[src/rtl/regfile_write_arbiter.sv]
// Arbitrates the register file's single write port between ALU (req0) and multi-cycle (req1)
// writeback, and keeps a pending-write scoreboard. Define RR_ARB_EN for round-robin arbitration.
module regfile_write_arbiter #(
  parameter int STARVE_MAX = 4,
  parameter int DATA_W     = 32,
  parameter int ADDR_W     = 5
) (
  input  logic              clock,
  input  logic              reset,
  input  logic              req0_valid,
  input  logic [ADDR_W-1:0] req0_addr,
  input  logic [DATA_W-1:0] req0_data,
  output logic              req0_ready,
  input  logic              req1_valid,
  input  logic [ADDR_W-1:0] req1_addr,
  input  logic [DATA_W-1:0] req1_data,
  output logic              req1_ready,
  input  logic              pend_set,
  input  logic [ADDR_W-1:0] pend_addr,
  output logic              rf_reg_write,
  output logic [ADDR_W-1:0] rf_add_write,
  output logic [DATA_W-1:0] rf_data_write,
  output logic [31:0]       busy_mask,
  output logic [3:0]        starve_cnt
);

  // Handshake: a requester holds valid/addr/data stable until valid & ready at a rising
  // edge; ready is combinational and only asserts for a valid requester that wins.

  logic              w_grant0;
  logic              w_grant1;
  logic              w_xfer;
  logic              w_contest;
  logic [ADDR_W-1:0] w_win_addr;
  logic [DATA_W-1:0] w_win_data;
  logic [31:0]       w_busy_nxt;

  logic              r_reg_write;
  logic [ADDR_W-1:0] r_add_write;
  logic [DATA_W-1:0] r_data_write;
  logic [31:0]       r_busy;
  logic [3:0]        r_starve;

  assign w_contest = req0_valid & req1_valid;

`ifdef RR_ARB_EN
  // r_last_gnt1 = 1 means req1 won the most recent transfer, so req0 has priority.
  logic r_last_gnt1;

  assign w_grant1 = req1_valid & (~req0_valid | ~r_last_gnt1);

  always_ff @(posedge clock or posedge reset) begin
    if (reset) begin
      r_last_gnt1 <= 1'b1;
    end else if (w_xfer) begin
      r_last_gnt1 <= w_grant1;
    end
  end

  always_ff @(posedge clock or posedge reset) begin
    if (reset) begin
      r_starve <= 4'd0;
    end else begin
      r_starve <= 4'd0;
    end
  end
`else
  localparam logic [3:0] STARVE_LIM = 4'(STARVE_MAX);

  assign w_grant1 = req1_valid & (~req0_valid | (r_starve >= STARVE_LIM));

  always_ff @(posedge clock or posedge reset) begin
    if (reset) begin
      r_starve <= 4'd0;
    end else if (w_grant1) begin
      r_starve <= 4'd0;
    end else if (w_contest && (r_starve != 4'd15)) begin
      r_starve <= r_starve + 4'd1;
    end
  end
`endif

  assign w_grant0   = req0_valid & ~w_grant1;
  assign w_xfer     = w_grant0 | w_grant1;
  assign w_win_addr = w_grant1 ? req1_addr : req0_addr;
  assign w_win_data = w_grant1 ? req1_data : req0_data;

  assign req0_ready = w_grant0;
  assign req1_ready = w_grant1;

  // Register 0 writes are granted but never presented to the register file.
  always_ff @(posedge clock or posedge reset) begin
    if (reset) begin
      r_reg_write  <= 1'b0;
      r_add_write  <= '0;
      r_data_write <= '0;
    end else begin
      r_reg_write <= w_xfer && (w_win_addr != '0);
      if (w_xfer) begin
        r_add_write  <= w_win_addr;
        r_data_write <= w_win_data;
      end
    end
  end

  // Set is applied after clear so a same-edge set of the same register wins.
  always_comb begin
    w_busy_nxt = r_busy;
    if (r_reg_write) begin
      w_busy_nxt[r_add_write] = 1'b0;
    end
    if (pend_set && (pend_addr != '0)) begin
      w_busy_nxt[pend_addr] = 1'b1;
    end
    w_busy_nxt[0] = 1'b0;
  end

  always_ff @(posedge clock or posedge reset) begin
    if (reset) begin
      r_busy <= 32'd0;
    end else begin
      r_busy <= w_busy_nxt;
    end
  end

  assign rf_reg_write  = r_reg_write;
  assign rf_add_write  = r_add_write;
  assign rf_data_write = r_data_write;
  assign busy_mask     = r_busy;
  assign starve_cnt    = r_starve;

endmodule
[config.mk]
export PLATFORM = ihp-sg13g2
export DESIGN_NAME = regfile_write_arbiter
export DESIGN_NICKNAME = d
export VERILOG_FILES = /design/src/rtl/regfile_write_arbiter.sv
export SDC_FILE = /design/constraint.sdc
export NUM_CORES = 1
export LEC_CHECK = 0
export BUFFER_PORTS_ARGS = -buffer_cell sg13g2_buf_2
export CORE_MARGIN = 20
export CORE_UTILIZATION = 30
export CTS_CLUSTER_SIZE = 7
export DETAILED_ROUTE_END_ITERATION = 16
export MAX_ROUTING_LAYER = Metal4
export PLACE_DENSITY = 0.51
export SYNTH_ARGS = -nofsm -noshare
export SYNTH_HDL_FRONTEND = slang
export SYNTH_SLANG_ARGS = --single-unit
[constraint.sdc]
create_clock -name clock -period 2.2 [get_ports clock]
set_input_delay 0.44 -clock clock [delete_from_list [all_inputs] [get_ports clock]]
set_output_delay 0.44 -clock clock [all_outputs]
set_load 0.01 [all_outputs]
After elaboration in Yosys (flattened, before gate mapping). Index checks and enable logic that the tools add are counted.

Register bits after elaboration: 73. Output and inout port bits: 76. Word-level logic and storage cells: 40.

Add/subtract/negate cells: 1. Magnitude comparators: 5. Equal/unequal tests: 1. Mux-type cells: 10. Bitwise gates (word level): 10. Reduce and logical (&&, ||, !) cells: 8.

Operators with widths (count): 32-bit 2-to-1 mux (3); 32-bit bitwise AND (1); 32-bit NOT (1); 32-bit OR (1); 5-bit by 6-bit < comparator with 1-bit output (second input constant) (2); 1-bit demux with 5-bit select (2); 5-bit by 1-bit >= comparator with 1-bit output (second input constant) (2); 5-bit nonzero test (2); 4-bit 2-to-1 mux (2); 1-bit logical AND (5); 5-bit 2-to-1 mux (1); 4-bit by 1-bit adder with 4-bit output (second input constant) (1); 4-bit by 3-bit >= comparator with 1-bit output (second input constant) (1); 4-bit inequality test (second input constant) (1); 1-bit bitwise AND (3); 1-bit 2-to-1 mux (2); 1-bit NOT (2); 1-bit OR (2); 2-bit nonzero test (1).

Longest topological paths before layout. Gate-level depths: netlist of run 1.

Depth in word-level cells: 9. Gate-level depth with buffers: 6. Gate-level depth less buffers: 4.

Worst setup path before layout of run 1. OpenSTA, ideal clock, no wires.

Path kind: in2out. Start point: in req1_valid. End point: out req0_ready. Data arrival time: 862 ps. Required time: 1760 ps. Slack: 898 ps. Cell stages on the path: 5. Path buffers: 2. Path through: buf_16 -> inv_4 -> a21oi_2 -> buf_8 -> nor2b_1.

Cells in the longest elaborated chain, start to end: 3.

Ends and longest elaborated chain: from (decl) (line 14) `input logic req1_valid,`; 1-bit bitwise AND (line 70) `assign w_grant1 = req1_valid & (~req0_valid | (r_starve >= STARVE_LIM));`; net req1_ready (line 17) `output logic req1_ready,`; 1-bit NOT (line 83) `assign w_grant0 = req0_valid & ~w_grant1;`; 1-bit bitwise AND (line 83); to (decl) (line 13) `output logic req0_ready,`.

The timed path passes the listed nets, and every way through them passes these cells.

Worst setup path in the final report of run 1.
Start point: reg r_starve[2], in the netlist starve_cnt[2]. End point: out req1_ready.

Cells in the longest elaborated chain, start to end: 3.

Ends and longest elaborated chain: from (decl) (line 42) `logic [3:0] r_starve;`; from (signal assigned) (line 78) `r_starve <= r_starve + 4'd1;`; 4-bit by 3-bit >= comparator with 1-bit output (line 70); 1-bit OR (line 70); 1-bit bitwise AND (line 70); to (decl) (line 17).

Every way passes these cells.

==> impl_metrics.toml, run 1 <==
[floorplanning]
rows = 37
core-area_um2 = 20070
taps = 0
num_io_pins = 160
dieArea_um2 = 33770
die_y_um = 183.8
start_util_pct = 30.90
die_w_um = 183.8

[yosys]
ys_ff_latch = 73
synth_area_leaders = "dfrbpq_1 58%, mux2_1 21%, o21ai_1 9.5%"
synth_common_cells = "73 x dfrbpq_1, 72 x mux2_1, 65 x o21ai_1, 12 x nand2_1, 8 x nor2b_1"
synth_area_um2 = 6202
yosys.cell_count.top_type = "dfrbpq_1"
synth.avg_cell_area_um2 = 22.15
syn_inst = 280
yosysSeqAreaShare_pct = 57.67
synth_top_area_cell = "dfrbpq_1"
ys.flop_type = "dfrbpq_1"
syn_nets = 364
yosysWarningCount = 1
synth_top_area_share_pct = 57.67
synth_cell_type_count = 26

[clock_network]
cts_tree = "built"
cts_resized = 0
hold_buffers = 0
clkTransAtPathRegs_ns = 0.03
cts_num_sinks = 73
postCtsSetupRepairBufs = 0
h-tree-depth = 4
clk_latency_ns = 0.29
cts-root-buf = "buf_8"
cts_buffers = 17
clock_path_buffers = 2

[power]
internal_power_mw = 3.728
power.density_nw_per_um2 = 560.5
p_switching_uw = 978.8
p_comb_share_pct = 16.6
p_leak_nw = 786.0
pwr-share-clk_pct = 32.8
power.ir.vdd_worst_mv = 7.123
netSwitchingFraction_pct = 20.79
power_frac_seq_pct = 50.6

[sta]
setup_viol = 0
worstMarginPinSlew_ns = 0.5036
rsz0062_at_grt = "false"
drv_slew = 0
hold_violations = 0
slew_headroom_pct = 79.91
final.setup.tns_ns = 0
drv_fanout = 1
fmax_mhz = 652.9
post-route-period-util_pct = 69.62
fin_crit_ns = 1.532
skew_ns = 0.003603
setup_ws_ns = 0.6683

[cells_and_area]
drive_above_1_share_pct = 37.89
syn_to_final_growth_pct = 35.43
diodes = 0
fin_cells = 475
fill_cells = 1251
fin_nets = 554

[grt]
grt_max_degree = 17
gr-total-overflow = 0
grt_pass1_wl_mm = 22.60
antenna_found_initial = 0
grt_pass1_vias = 3137
track_usage_pct = 8.663

[drt]
routedWlPerCell_um = 32.60
drt-total-wl_mm = 15.48
drt_iter0_markers = 160
route.metal4.wl_um = 189
drc = 0
num_vias = 2784
drtAntennaViolNets = 0
metal2_length_mm = 7.175
metal3_wirelength_mm = 8.118
first_pass_iters = 4
via_per_inst = 5.861

[worst_setup_path]
worstPathMaxFanout = 8
worstPathArrival_ns = 1.09
required_ns = 1.76
crit_path_start_kind = "flip-flop"
end_kind = "output pin"
critPathKind = "reg2out"

[placed_design]
detailedPlace.worstSlack_ns = 0.5747
post-place-cells = 451
portBuffers = 158
place.gp.congestion = 0.7445
dpl.hpwl_mm = 12.47

[outcome]
run_status = "finished, violations left"
violations = "fanout limit"

[hold_path]
min_path_type = "reg2reg"

[run]
cap_violations = 0
[power by group through the flow]
stage               Combinational, mW  Sequential (mW)  Clock (mW)
floorplan                       0.315             2.44           0
global placement                0.789             2.40           0
detailed placement              0.799             2.40           0
CTS                             0.800             2.39        1.57
global route                    0.865             2.41        1.63
finish                          0.784             2.38        1.54
[worst paths after layout]
path / start / end / slack, ns / cells after the start
worst max register to register: starve_cnt[2] / rf_data_write[30] / 0.83 / 6
worst min-delay path: busy_mask[12] / busy_mask[12] / 0.29 / 2
max in group asynchronous: reset / starve_cnt[1] / 1.18 / 4
worst min register to register: busy_mask[12] / busy_mask[12] / 0.29 / 2
worst max-delay path: starve_cnt[2] / req1_ready / 0.67 / 4
min in group asynchronous: reset / busy_mask[13] / 0.43 / 2
[registers in the layout (all words and copies together), names as in the netlist]
| signal | count |
|---|---|
| rf_data_write | 32 |
| busy_mask | 31 |
| rf_add_write | 5 |
| starve_cnt | 4 |
| rf_reg_write | 1 |
[placed cells by master, fill, tap and decap left out]
master and count:
nand4_1 2, nor2_1 4, xor2_1 1, nand2b_1 6, nand3b_1 2, o21ai_1 65
a21oi_2 1, dfrbpq_1 73, tielo 1, a21oi_1 3, nand3_1 7, inv_4 1
nand2_1 12, nor4_1 2, buf_2 159, nor2b_1 8, nor2_2 1, mux2_2 1
buf_16 16, buf_8 1, or2_1 1, buf_1 25, inv_1 10, mux2_1 72
and2_1 1
[logic make-up after synthesis]
logic type | after synthesis | share of synthesized area (%)
AND/OR/NAND/NOR | 46 | 6.524
buffers and inverters | 17 | 3.891
multiplexers | 73 | 21.39
AO/OA/AOI/OAI | 69 | 10.18
XOR/XNOR | 1 | 0.2341
other | 1 | 0.1170
flip-flops | 73 | 57.67
[layout make-up]
type | instances | area (um^2) | area share, %
flip-flops and latches | 73 | 3576 | 42.58
multi-input cells | 189 | 2377 | 28.30
repair buffers | 184 | 1624 | 19.33
clock buffers | 17 | 749.3 | 8.922
clock inverters | 7 | 38.10 | 0.4537
inverters | 4 | 27.22 | 0.3240
tie cells | 1 | 7.258 | 0.08641
[per-layer routing]
layer,share of wire [%],global-route usage (%)
Metal5,0,-
Metal2,46,13.41
Metal4,1.2,0.2284
Metal3,52,11.48
[metrics by stage]
step                cell area, um^2  util [%]  hold slack [ns]  total power, mW
finish                         8399     41.84           0.2886            4.707
global route                   8399     41.84           0.3097            4.907
CTS                            8399     41.84           0.2923            4.761
detailed placement             7611     37.92           0.2841            3.196
global placement               7611     37.92           0.2804            3.188
floorplan                      6202         -           0.2958            2.754
[critical path, cell delays in order (launching register included)]
cell      delay (ns)
dfrbpq_1        0.22
nor2_2          0.08
a21oi_2         0.19
buf_2           0.19
buf_2           0.12
(Power assumes the default switching activity.)
==> run 2, diff against run 1 <==
Settings changed: PLACE_DENSITY 0.51 to 0.53.
Clock period 2.2 ns to 1.2 ns, I/O delays scaled along.
==> run 2 against run 1 <==
Against the previous run: the flow still finishes with violations (fanout limit); global-route usage shrank 0.22 points; sequential power grew 84%; sequential share of layout area shrank 1.2 points; sequential cell count is the same; worst setup slack lost 0.62 ns; critical path depth grew 1; routed wire length shrank 3.2%; critical endpoint is now req0_ready; register-to-register slack lost 0.71 ns; clock-buffer cell count is the same; cell area grew 2.9%; hold slack lost 0.16 ns; largest power group unchanged; highest routed layer unchanged.
==> impl_metrics.toml, run 2 (synthesized netlist as in run 1, its figures left out) <==
[grt]
gr-total-overflow = 0
grt_pass1_wl_mm = 22.41
grt_pass1_vias = 3236
track_usage_pct = 8.439
grt_max_degree = 17
antenna_found_initial = 0

[sta]
skew_ns = 0.003106
drv_slew = 0
hold_violations = 0
drv_fanout = 1
setup_viol = 0
post-route-period-util_pct = 96.01
fmax_mhz = 868.0
slew_headroom_pct = 86.06
final.setup.tns_ns = 0
worstMarginPinSlew_ns = 0.3494
fin_crit_ns = 1.152

[floorplanning]
start_util_pct = 30.90
rows = 37
core-area_um2 = 20070
die_w_um = 183.8
taps = 0
dieArea_um2 = 33770
num_io_pins = 160
die_y_um = 183.8

[clock_network]
clock_path_buffers = 2
cts-root-buf = "buf_8"
cts_num_sinks = 73
clkTransAtPathRegs_ns = 0.03
cts_buffers = 17
clk_latency_ns = 0.29
h-tree-depth = 4
cts_tree = "built"

[drt]
drtAntennaViolNets = 0
routedWlPerCell_um = 30.85
route.metal4.wl_um = 204
drt-total-wl_mm = 14.99
metal3_wirelength_mm = 7.867
first_pass_iters = 4
via_per_inst = 5.706
num_vias = 2773
metal2_length_mm = 6.919
drc = 0
drt_iter0_markers = 110

[placed_design]
place.gp.congestion = 0.7480
dpl.hpwl_mm = 12.23
post-place-cells = 459
portBuffers = 158

[worst_setup_path]
r2r_slack_ns = 0.12
crit_path_start_kind = "flip-flop"
worstPathArrival_ns = 0.91
end_kind = "output pin"
cpLargestDelayFamily = "flip-flops"
timing.rr.start = "starve_cnt[3]"
worstPathMaxFanout = 8
crit_chain = "nor2_2, a21oi_2, buf_8, nor2b_1, buf_2"
timing.rr.end = "rf_data_write[0]"
cp_slowest_cell = "dfrbpq_1"
ff2ff_path_depth = 7
cpPeakStageDelay_ns = 0.20
critPathBufInv = 2
required_ns = 0.96
critPathKind = "reg2out"

[power]
power.density_nw_per_um2 = 1004
power.ir.vdd_worst_mv = 11.54
p_leak_nw = 780.8

[hold_path]
hold_depth = 2
min_path_type = "in2reg"
holdCritStartpoint = "req1_valid"
worst_hold_path.endpoint = "starve_cnt[3]"

[cells_and_area]
largest_register_ffs = 32
fin_cells = 486
diodes = 0
layout_common_cells = "165 x buf_2, 73 x dfrbpq_1, 72 x mux2_1, 65 x o21ai_1, 20 x buf_1"
fin_nets = 565
drive_above_1_share_pct = 40.53
final_common_cell = "buf_2"
syn_to_final_growth_pct = 39.41
multi_input_area_um2 = 2377
seq_area_um2 = 3576
final_core_util_pct = 43.07
fill_cells = 1226

[outcome]
run_status = "finished, violations left"
violations = "fanout limit"

[run]
cap_violations = 0
[run 2: worst max path at each step]
stage                             start         endpoint  slack [ns]  depth (start not counted)
after floorplan                   reset    busy_mask[10]        0.12                          1
after global placement       req1_valid  rf_add_write[4]        0.11                          6
after detailed placement     req1_valid  rf_add_write[2]        0.08                          6
after CTS                 starve_cnt[2]       req0_ready        0.02                          5
after global routing      starve_cnt[3]       req0_ready       -0.01                          5
final                     starve_cnt[3]       req0_ready        0.05                          5
[run 2: per-layer routing]
metal   share of wire, %  global-route usage, %
Metal3                52                  11.31
Metal4               1.4                      0
Metal5                 0                      -
Metal2                46                  13.13
[run 2: through the flow]
step	hold slack, ns	setup WS, ns	power (mW)	area [um^2]
after floorplan	0.2958	0.1182	5.041	6203
final	0.1241	0.04792	8.676	8646
after CTS	0.1120	0.02463	8.762	8631
after detailed placement	0.2833	0.07812	5.907	7820
after global routing	0.1236	-0.01257	9.050	8646
after global placement	0.2797	0.1054	5.888	7820
[run 2: layout make-up]
cell class,instances,area share [%]
sequential,73,41.36
multi-input combinational,189,27.49
inverter,4,0.3358
clock buffer,17,8.667
tie,1,0.08395
clock inverter,7,0.4407
timing repair buffer,195,21.62
[run 2: report_power, final]
| part | switching (mW) | internal (mW) | total, mW |
|---|---|---|---|
| Clock | 0.796 | 2.01 | 2.80 |
| Sequential | 0.260 | 4.11 | 4.37 |
| Combinational | 0.730 | 0.775 | 1.51 |
[run 2: what timing repair did]
action                     in CTS  in global routing
pin swaps                       1                  1
setup endpoints to repair       2                  1
hold buffers                    0                  0
setup buffers                   1                  2
resized for setup               3                  0
[run 2: worst register-to-register path, stage by stage, from the launching register on]
cell	delay (ns)
dfrbpq_1	0.21
nor2_2	0.07
a21oi_2	0.09
buf_1	0.11
buf_4	0.11
buf_8	0.09
mux2_1	0.16
mux2_1	0.11
==> run 3, diff against run 2 <==
==> constraint.sdc (replaced) <==
create_clock -name clock -period 1.2 [get_ports clock]
set_input_delay 0.24 -clock clock [delete_from_list [all_inputs] [get_ports clock]]
set_output_delay 0.24 -clock clock [all_outputs]
set_load 0.05 [all_outputs]
==> run 3 against run 2 <==
Against the previous run: the run still ends with fanout limit unresolved; highest routed layer unchanged; first-iteration DRC count up 11%; largest power group unchanged; largest cell class unchanged; fmax is 0.82% lower; clock power is essentially flat; clock-buffer cell count unchanged; worst setup slack got worse by 0.0096 ns; clock skew up 0.0059 ns; routed wire length is 5.7% higher.
==> impl_metrics.toml, run 3 (synthesized netlist as in run 1, its figures left out) <==
[outcome]
run_status = "finished, violations left"
violations = "fanout limit"

[drt]
drc = 0
drt_iter0_markers = 122
routedWlPerCell_um = 32.52
drtAntennaViolNets = 0
first_pass_iters = 4
num_vias = 2768
via_per_inst = 5.684
drt-total-wl_mm = 15.84

[grt]
grt_pass1_vias = 3205
grt_pass1_wl_mm = 23.44
gr-total-overflow = 0
track_usage_pct = 8.907
antenna_found_initial = 0
grt_max_degree = 17

[sta]
slew_headroom_pct = 86.82
setup_viol = 0
skew_ns = 0.008983
final.setup.tns_ns = 0
fmax_mhz = 860.9
whs_ns = 0.1846
drv_slew = 0
worstMarginPinSlew_ns = 0.3305
post-route-period-util_pct = 96.80
fin_crit_ns = 1.162
hold_violations = 0
drv_fanout = 1

[power]
p_leak_nw = 780.2
power.density_nw_per_um2 = 1117
power.ir.vdd_worst_mv = 5.808

[cells_and_area]
largest_register_ffs = 32
multi_input_area_um2 = 2380
seq_area_um2 = 3580
fin_cells = 487
design_area_um2 = 8678
fill_cells = 1219
final_common_cell = "buf_2"
layout_common_cells = "162 x buf_2, 72 x mux2_1, 71 x dfrbpq_1, 65 x o21ai_1, 22 x buf_1"
fin_nets = 566
diodes = 0
drive_above_1_share_pct = 40.86
syn_to_final_growth_pct = 39.94

[floorplanning]
start_util_pct = 30.90
die_w_um = 183.8
taps = 0
dieArea_um2 = 33770
num_io_pins = 160
die_y_um = 183.8
rows = 37
core-area_um2 = 20070

[clock_network]
cts-root-buf = "buf_8"
cts_num_sinks = 73
clock_path_buffers = 2
clkTransAtPathRegs_ns = 0.03
clk_latency_ns = 0.29
h-tree-depth = 4
cts_buffers = 17
cts_tree = "built"

[worst_setup_path]
worstPathMaxFanout = 4
required_ns = 0.96
critPathKind = "reg2out"
crit_path_start_kind = "flip-flop"
end_kind = "output pin"
worstPathArrival_ns = 0.92

[placed_design]
post-place-cells = 459
dpl.hpwl_mm = 12.75
dpl_cell_area_um2 = 7822
portBuffers = 158
place.gp.congestion = 0.7581

[run]
cap_violations = 0

[hold_path]
min_path_type = "in2reg"
run 3: changes by cell type in the layout (fill, tap and decap cells not counted):
cell | before | now
dfrbpq_1 | 73 | 71
buf_2 | 165 | 162
nor2b_2 | 0 | 1
buf_4 | 1 | 2
dfrbpq_2 | 0 | 2
buf_1 | 20 | 22
buf_8 | 10 | 11
nor2b_1 | 8 | 7
run 3: where the power goes:
group	switching, mW	internal [mW]
Clock	0.826	2.01
Combinational	1.68	0.804
Sequential	0.270	4.11
Total	2.77	6.92
run 3: routing by layer:
metal,global-route usage (%),vias up,wire length (um)
Metal1,-,1475,-
Metal2,14.19,1274,7592
Metal3,11.68,19,8169
Metal4,0,0,76
Metal5,-,-,0
run 3: final cells by class:
cell class / instances / share of cell area, %
Tie cell: 1 / 0.08363
Sequential cell: 73 / 41.25
Inverter: 4 / 0.3345
Multi-Input combinational cell: 189 / 27.43
Timing Repair Buffer: 196 / 21.83
Clock buffer: 17 / 8.635
Clock inverter: 7 / 0.4391
run 3: final timing paths:
path	startpoint	endpoint	slack, ns	cells after the start
max	starve_cnt[2]	req0_ready	0.04	5
min	req1_valid	starve_cnt[0]	0.18	3
max reg2reg	starve_cnt[2]	rf_data_write[16]	0.13	7
min reg2reg	busy_mask[16]	busy_mask[16]	0.29	2
max in group asynchronous	reset	rf_add_write[3]	0.67	4
min in group asynchronous	reset	rf_data_write[16]	0.24	2
run 3: what timing repair did:
action	in CTS	in global routing
cloned	0	0
setup endpoints to repair	2	1
setup buffers	2	2
hold buffers	0	0
pin swaps	2	2
resized for setup	7	1
run 3: worst max-delay path: stages (launching register included):
cell      delay, ns
dfrbpq_2       0.20
nor2_2         0.08
a21oi_2        0.10
buf_8          0.10
nor2b_2        0.06
buf_8          0.10
run 3: through the flow:
stage                     utilization (%)  setup slack [ns]  power, mW
after global routing                43.23         -0.005763      10.06
after CTS                           43.15          0.002545      9.775
final                               43.23           0.03837      9.694
after global placement              38.97           0.08902      6.866
after floorplan                         -           0.03322      5.998
after detailed placement            38.97           0.07633      6.891
